--- src/rtl/rom_loader_pkg.sv ---
// Shared types and defaults for the boot-time program loader.
// The state encoding is visible to checkers through the top-level debug port.
package rom_loader_pkg;

  typedef enum logic [2:0] {
    HEADER = 3'd0,
    HI     = 3'd1,
    LO     = 3'd2,
    WRITE  = 3'd3,
    DONE   = 3'd4,
    ERROR  = 3'd5
  } state_e;

  localparam int DEF_ADDR_WIDTH     = 8;
  localparam int DEF_DATA_WIDTH     = 12;
  localparam int DEF_TIMEOUT_CYCLES = 1_000_000;

  // The upper nibble of a HI byte must be zero.
  localparam logic [7:0] HI_RSVD_MASK = 8'hF0;

endpackage

--- src/rtl/rom_loader_if.sv ---
// Byte-stream input and program-RAM write port of the loader.
// Handshake: a byte moves on a rising clk edge when rx_valid & rx_ready are both 1.
// The sender holds rx_data stable while rx_valid is high. rx_ready does not depend on rx_valid.
interface rom_loader_if
  import rom_loader_pkg::*;
#(
  parameter int ADDR_WIDTH = DEF_ADDR_WIDTH,
  parameter int DATA_WIDTH = DEF_DATA_WIDTH
);
  logic [7:0]            rx_data;
  logic                  rx_valid;
  logic                  rx_ready;
  logic [ADDR_WIDTH-1:0] ram_addr;
  logic [DATA_WIDTH-1:0] ram_din;
  logic                  ram_we;

  modport master (
    input  rx_data, rx_valid,
    output rx_ready, ram_addr, ram_din, ram_we
  );

  modport slave (
    output rx_data, rx_valid,
    input  rx_ready, ram_addr, ram_din, ram_we
  );
endinterface

--- src/rtl/rom_loader_timeout.sv ---
// Idle-gap counter for the loader. It flags expiry on the clock that would complete
// TIMEOUT_CYCLES consecutive enabled clocks since the last clear.
module loader_timeout #(
  parameter int TIMEOUT_CYCLES = 1_000_000
) (
  input  logic clk,
  input  logic reset,
  input  logic clr_i,
  input  logic en_i,
  output logic expired_o
);
  localparam int CW = $clog2(TIMEOUT_CYCLES + 1);
  localparam logic [CW-1:0] LAST = CW'(TIMEOUT_CYCLES - 1);

  logic [CW-1:0] cnt_q, cnt_d;

  always_comb begin
    cnt_d = cnt_q;
    if (clr_i) begin
      cnt_d = '0;
    end else if (en_i) begin
      cnt_d = cnt_q + CW'(1);
    end
  end

  always_ff @(posedge clk or posedge reset) begin
    if (reset) begin
      cnt_q <= '0;
    end else begin
      cnt_q <= cnt_d;
    end
  end

  assign expired_o = en_i && (cnt_q == LAST);
endmodule

--- src/rtl/rom_loader.sv ---
// Packs a header-framed byte stream into 12-bit words and writes them to program RAM
// from address 0, holding the CPU in reset until the whole program has been written.
module rom_loader
  import rom_loader_pkg::*;
#(
  parameter int ADDR_WIDTH     = DEF_ADDR_WIDTH,
  parameter int DATA_WIDTH     = DEF_DATA_WIDTH,
  parameter int TIMEOUT_CYCLES = DEF_TIMEOUT_CYCLES
) (
  input  logic                clk,
  input  logic                reset,
  input  logic                start,
  rom_loader_if.master        bus,
  output logic                cpu_hold,
  output logic                load_done,
  output logic                load_error,
  output logic [ADDR_WIDTH:0] words_loaded,
  output state_e              dbg_state_o
);
  localparam int CNT_W = ADDR_WIDTH + 1;

  state_e                state_q, state_d;
  logic [CNT_W-1:0]      count_q, count_d;
  logic [CNT_W-1:0]      words_q, words_d;
  logic [CNT_W-1:0]      words_inc;
  logic [3:0]            nibble_q, nibble_d;
  logic [ADDR_WIDTH-1:0] addr_q, addr_d;
  logic [DATA_WIDTH-1:0] din_q, din_d;
  logic                  start_pend_q, start_pend_d;

  logic rx_ready;
  logic xfer;
  logic to_clr;
  logic to_en;
  logic to_expired;

  assign rx_ready  = (state_q == HEADER) || (state_q == HI) || (state_q == LO);
  assign xfer      = bus.rx_valid && rx_ready;
  assign words_inc = words_q + CNT_W'(1);

  // The gap timer runs only while a frame is in flight, and restarts on each byte
  // and whenever a new word begins.
  assign to_en  = ((state_q == HI) || (state_q == LO)) && !xfer;
  assign to_clr = xfer || ((state_d == HI) && (state_q != HI));

  loader_timeout #(
    .TIMEOUT_CYCLES (TIMEOUT_CYCLES)
  ) u_timeout (
    .clk       (clk),
    .reset     (reset),
    .clr_i     (to_clr),
    .en_i      (to_en),
    .expired_o (to_expired)
  );

  always_comb begin
    state_d      = state_q;
    count_d      = count_q;
    words_d      = words_q;
    nibble_d     = nibble_q;
    addr_d       = addr_q;
    din_d        = din_q;
    start_pend_d = start_pend_q;

    if (state_q == WRITE) begin
      // A write always completes; a start seen now takes effect one cycle later.
      if (start) begin
        start_pend_d = 1'b1;
      end
      words_d = words_inc;
      if (words_inc == count_q) begin
        state_d = DONE;
      end else begin
        addr_d  = addr_q + ADDR_WIDTH'(1);
        state_d = HI;
      end
    end else if (start || start_pend_q) begin
      state_d      = HEADER;
      words_d      = '0;
      start_pend_d = 1'b0;
    end else begin
      case (state_q)
        HEADER: begin
          if (xfer) begin
            count_d = (bus.rx_data == 8'h00) ? CNT_W'(1 << ADDR_WIDTH) : CNT_W'(bus.rx_data);
            addr_d  = '0;
            state_d = HI;
          end
        end
        HI: begin
          if (xfer) begin
            if ((bus.rx_data & HI_RSVD_MASK) != 8'h00) begin
              state_d = ERROR;
            end else begin
              nibble_d = bus.rx_data[3:0];
              state_d  = LO;
            end
          end else if (to_expired) begin
            state_d = ERROR;
          end
        end
        LO: begin
          if (xfer) begin
            din_d   = DATA_WIDTH'({nibble_q, bus.rx_data});
            state_d = WRITE;
          end else if (to_expired) begin
            state_d = ERROR;
          end
        end
        default: begin
        end
      endcase
    end
  end

  always_ff @(posedge clk or posedge reset) begin
    if (reset) begin
      state_q      <= HEADER;
      count_q      <= '0;
      words_q      <= '0;
      nibble_q     <= '0;
      addr_q       <= '0;
      din_q        <= '0;
      start_pend_q <= 1'b0;
    end else begin
      state_q      <= state_d;
      count_q      <= count_d;
      words_q      <= words_d;
      nibble_q     <= nibble_d;
      addr_q       <= addr_d;
      din_q        <= din_d;
      start_pend_q <= start_pend_d;
    end
  end

  // Status flags decode straight from the state register so reset clears them at once.
  assign bus.rx_ready  = rx_ready;
  assign bus.ram_we    = (state_q == WRITE);
  assign bus.ram_addr  = addr_q;
  assign bus.ram_din   = din_q;
  assign cpu_hold      = (state_q != DONE);
  assign load_done     = (state_q == DONE);
  assign load_error    = (state_q == ERROR);
  assign words_loaded  = words_q;
  assign dbg_state_o   = state_q;
endmodule
--- src/flat_wrapper.sv ---
// flat-port wrapper written by rule: the top's interface ports become plain ports
module rom_loader_flat import rom_loader_pkg::*;
#(
  parameter int ADDR_WIDTH     = DEF_ADDR_WIDTH,
  parameter int DATA_WIDTH     = DEF_DATA_WIDTH,
  parameter int TIMEOUT_CYCLES = DEF_TIMEOUT_CYCLES
)
  (clk, reset, start, cpu_hold, load_done, load_error, words_loaded, dbg_state_o, bus_rx_data, bus_rx_valid, bus_rx_ready, bus_ram_addr, bus_ram_din, bus_ram_we);
  rom_loader_if #(.ADDR_WIDTH(ADDR_WIDTH), .DATA_WIDTH(DATA_WIDTH)) bus_i ();
  input  logic clk;
  input  logic reset;
  input  logic start;
  output logic cpu_hold;
  output logic load_done;
  output logic load_error;
  output logic [ADDR_WIDTH:0] words_loaded;
  output state_e dbg_state_o;
  input wire logic [$bits(bus_i.rx_data)-1:0] bus_rx_data;
  input wire logic [$bits(bus_i.rx_valid)-1:0] bus_rx_valid;
  output wire logic [$bits(bus_i.rx_ready)-1:0] bus_rx_ready;
  output wire logic [$bits(bus_i.ram_addr)-1:0] bus_ram_addr;
  output wire logic [$bits(bus_i.ram_din)-1:0] bus_ram_din;
  output wire logic [$bits(bus_i.ram_we)-1:0] bus_ram_we;
  assign bus_i.rx_data = bus_rx_data;
  assign bus_i.rx_valid = bus_rx_valid;
  assign bus_rx_ready = bus_i.rx_ready;
  assign bus_ram_addr = bus_i.ram_addr;
  assign bus_ram_din = bus_i.ram_din;
  assign bus_ram_we = bus_i.ram_we;
  rom_loader #(.ADDR_WIDTH(ADDR_WIDTH), .DATA_WIDTH(DATA_WIDTH), .TIMEOUT_CYCLES(TIMEOUT_CYCLES)) u_core (.clk(clk), .reset(reset), .start(start), .bus(bus_i), .cpu_hold(cpu_hold), .load_done(load_done), .load_error(load_error), .words_loaded(words_loaded), .dbg_state_o(dbg_state_o));
endmodule
--- config.mk ---
export PLATFORM = ihp-sg13g2
export DESIGN_NAME = rom_loader_flat
export DESIGN_NICKNAME = d
export VERILOG_FILES = /design/src/rtl/rom_loader_pkg.sv /design/src/rtl/rom_loader_if.sv /design/src/rtl/rom_loader_timeout.sv /design/src/rtl/rom_loader.sv /design/src/flat_wrapper.sv
export SDC_FILE = /design/constraint.sdc
export NUM_CORES = 1
export LEC_CHECK = 0
export BUFFER_PORTS_ARGS = -buffer_cell sg13g2_buf_2
export CELL_PAD_IN_SITES_DETAIL_PLACEMENT = 1
export CELL_PAD_IN_SITES_GLOBAL_PLACEMENT = 1
export CORE_MARGIN = 25
export CORE_UTILIZATION = 47
export DETAILED_ROUTE_END_ITERATION = 16
export MAX_ROUTING_LAYER = Metal4
export PLACE_DENSITY = 0.89
export SETUP_SLACK_MARGIN = 0.05
export SLEW_MARGIN = 20
export SYNTH_ARGS = -nofsm -noshare
export SYNTH_HDL_FRONTEND = slang
export SYNTH_SLANG_ARGS = --single-unit
--- constraint.sdc ---
create_clock -name clk -period 2 [get_ports clk]
set_input_delay 0.4 -clock clk [delete_from_list [all_inputs] [get_ports clk]]
set_output_delay 0.4 -clock clk [all_outputs]
set_load 0.01 [all_outputs]
==> flow_summary_export.csv <==
group,metric,value,unit
pwr,p_clk_share,32.4,%
floorplanning,num_rows,30,
route,drc,0,
sta,grt_setup_unrepaired,"no",
worst_setup_path,r2r_setup_slack,180,ps
sta,finalClockSkew,4.053,ps
worst_setup_path,worstPathArrival,2040,ps
final_layout,drive_above_1_share,19.08,%
min_path,hold_end,"u_core.count_q[4]$_DFFE_PP0P_",
worst_setup_path,worst_setup_path_start_kind,"register",
sta,tightest_slew,372.4,ps
pwr,power_frac_comb,7.1,%
floorplanning,taps,0,
clock_network,cts_tree,"done",
worst_setup_path,cp-end-kind,"register",
sta,setup_viol,0,
grt,grt_pass1_vias,2930,
route,vias,2615,
route,ant_nets,0,
floorplanning,die_w,165.1,um
route,routedWlPerCell,27.80,um
final_layout,stdcell_count,435,
job,drv_cap,0,
floorplanning,start_util,48.05,%
logic_synthesis,syn_inst,336,
route,drt_iter0_drc,133,
clock_network,numCtsBuffers,17,
worst_setup_path,regToRegEndpoint,"u_core.bus.ram_addr[1]$_DFFE_PP0P_",
worst_setup_path,reg2reg_from,"u_core.words_loaded[2]$_DFFE_PP0P_",
grt,grt_max_degree,17,
route,routed_wl,12100,um
pwr,seqPwrFrac,60.5,%
worst_setup_path,cp_max_fo,8,
grt,overflow,0,
worst_setup_path,ff2ff_path_depth,9,
sta,fanout_violations,1,
clock_network,path_clk_slew,30,ps
sta,fin_crit,1820,ps
placed_design,gp_congestion,0.6057,
clock_network,cts_root_buf,"buf_4",
logic_synthesis,syn-num-nets,348,
sta,max_freq,549.6,MHz
logic_synthesis,synth.area.top_cells,"dfrbpq_1, mux2_1, xor2_1, nor2_1, xnor2_1",
logic_synthesis,synth_area_leader_cell,"dfrbpq_1",
clock_network,clockBufferDepth,2,
final_layout,antenna_cells,0,
clock_network,cts_max_level,4,
logic_synthesis,synth_common_cells,"dfrbpq_1, nor2_1, mux2_1",
clock_network,hold_buffers,0,
final_layout,layout.nets,435,
worst_setup_path,path_class,"register to register",
min_path,hold_depth,2,
min_path,worstHoldStart,"bus_rx_data[4]",
logic_synthesis,syn_avg_cell_area,18.53,um^2
worst_setup_path,cp.required,2220,ps
outcome,violations,"fanout limit",
clock_network,ctsResizeCount,0,
pwr,swShare,17.29,%
pwr,p_int,2.596,mW
sta,slew_violations,0,
final_layout,area.growth.synth_to_final,15.42,%
placed_design,dp_hpwl,9289,um
sta,finalCritPeriodShare,90.98,%
final_layout,n_fill_cell,854,
logic_synthesis,ys_types,32,
sta,hold_viol,0,
route,first_pass_iters,4,
floorplanning,fp.coreArea,0.01295,mm^2
logic_synthesis,synth_top_area_share,51.94,%
logic_synthesis,yosysWarnings,1,
clock_network,clock_latency,340,ps
logic_synthesis,post-synth-top-count-cell,"dfrbpq_1",
logic_synthesis,syn_area,0.006225,mm^2
pwr,p_per_area,436.8,mW/mm^2
sta,setup_tns,0,ps
route,via_per_inst,6.011,
grt,grt_usage,8.913,%
floorplanning,die_area,0.02725,mm^2
sta,relSlewSlack,85.15,%
clock_network,cts_num_sinks,66,
logic_synthesis,synth_flop_cell,"dfrbpq_1",
logic_synthesis,ys_seq_area_share,51.94,%
placed_design,dp_cells,404,
floorplanning,pin_count,49,
pwr,ir_worst_vdd,10450,uV
pwr,leakage,357.2,nW
clock_network,cts_setup_buffers,0,
floorplanning,die_height,165.1,um
outcome,status,"finished, violations left",
pwr,p_sw,0.5426,mW
logic_synthesis,ys_ff_latch,66,
grt,grt_pass1_wl,19440,um
min_path,hold_class,"input pin to register",
grt,grt_antenna_before_repair,0,
placed_design,io_buffers,48,
## metal layers
layer   wire [um]  track usage [%]  share of wire (%)
Metal2       6707            16.43                 55
Metal3       5243            9.993                 43
Metal4        144                0                1.2
Metal5          0                -                  0
## flip-flops by register name, summed over array words and instances (netlist names)
| signal | count |
|---|---|
| u_core.bus.ram_addr | 8 |
| u_core.bus.ram_din | 12 |
| u_core.count_q | 9 |
| u_core.dbg_state_o | 3 |
| u_core.nibble_q | 4 |
| u_core.start_pend_q | 1 |
| u_core.u_timeout.cnt_q | 20 |
| u_core.words_loaded | 9 |
## critical path: stages (launching register included)
cell      delay, ps
dfrbpq_1        260
and4_2          290
and3_1          200
xnor2_1         120
nor4_2           70
a221oi_1        240
buf_1           140
buf_1           160
and2_1          120
mux2_1           90
## power by group through the flow
stage	logic, mW	registers [mW]	clock network (mW)
final	0.223	1.90	1.02
after global routing	0.246	1.90	1.10
after CTS	0.223	1.90	1.03
after detailed placement	0.221	1.92	0
after global placement	0.210	1.92	0
after floorplan	0.174	1.91	0
## cell type report
class,count,area [um^2],share of cell area (%)
Clock inverter,14,76.20,1.061
Multi-Input combinational cell,241,2714,37.78
Sequential cell,66,3233,45.00
Inverter,15,83.46,1.162
Timing Repair Buffer,82,685.8,9.545
Clock buffer,17,391.9,5.455
## cell usage in the layout, fill, tap and decap left out, types with 6 or more instances in the layout
cell | netlist | layout
o21ai_1 | 18 | 18
buf_1 | 7 | 32
nand2_1 | 22 | 22
xor2_1 | 18 | 18
and2_1 | 17 | 17
xnor2_1 | 13 | 13
a21oi_1 | 10 | 10
a21o_1 | 7 | 7
nor2b_1 | 7 | 7
mux2_1 | 31 | 31
inv_1 | 14 | 28
nand3_1 | 12 | 12
buf_8 | 2 | 16
buf_2 | 1 | 50
nor2_1 | 32 | 32
nand4_1 | 9 | 9
nor3_1 | 6 | 6
nor2_2 | 11 | 11
dfrbpq_1 | 66 | 66
## per-stage QoR
step	worst slack, ps	utilization, %	instance area (um^2)	total power, mW	hold slack, ps
3_3_place_gp	185.9	51.81	6711	2.126	308.8
2_1_floorplan	237.8	-	6225	2.083	298.9
5_1_grt	37.51	55.46	7185	3.253	240.1
6_report	180.3	55.46	7185	3.138	272.1
3_5_place_dp	61.80	51.81	6711	2.139	313.4
4_1_cts	122.1	55.42	7180	3.155	259.4
## worst max-delay path by stage
stage                                                    end                          startpoint  slack [ps]
after floorplan           u_core.bus.ram_addr[0]$_DFFE_PP0P_                               reset         240
after global placement         u_core.count_q[6]$_DFFE_PP0P_                      bus_rx_data[4]         190
after detailed placement       u_core.count_q[2]$_DFFE_PP0P_                      bus_rx_data[4]          60
after CTS                      u_core.count_q[2]$_DFFE_PP0P_  u_core.words_loaded[2]$_DFFE_PP0P_         120
after global routing      u_core.bus.ram_addr[3]$_DFFE_PP0P_  u_core.words_loaded[2]$_DFFE_PP0P_          40
final                     u_core.bus.ram_addr[1]$_DFFE_PP0P_  u_core.words_loaded[2]$_DFFE_PP0P_         180
## cell families (layout without fill, tap and decap cells)
kind of cell	count (synthesis)	in the layout	share of synthesized area, %
AO/OA/AOI/OAI	42	42	6.846
XOR/XNOR	31	31	7.228
buffers and inverters	29	128	4.489
flip-flops	66	66	51.94
multiplexers	31	31	9.036
AND/OR/NAND/NOR	137	137	20.46
No activity file was read; power rests on OpenSTA's default activity.
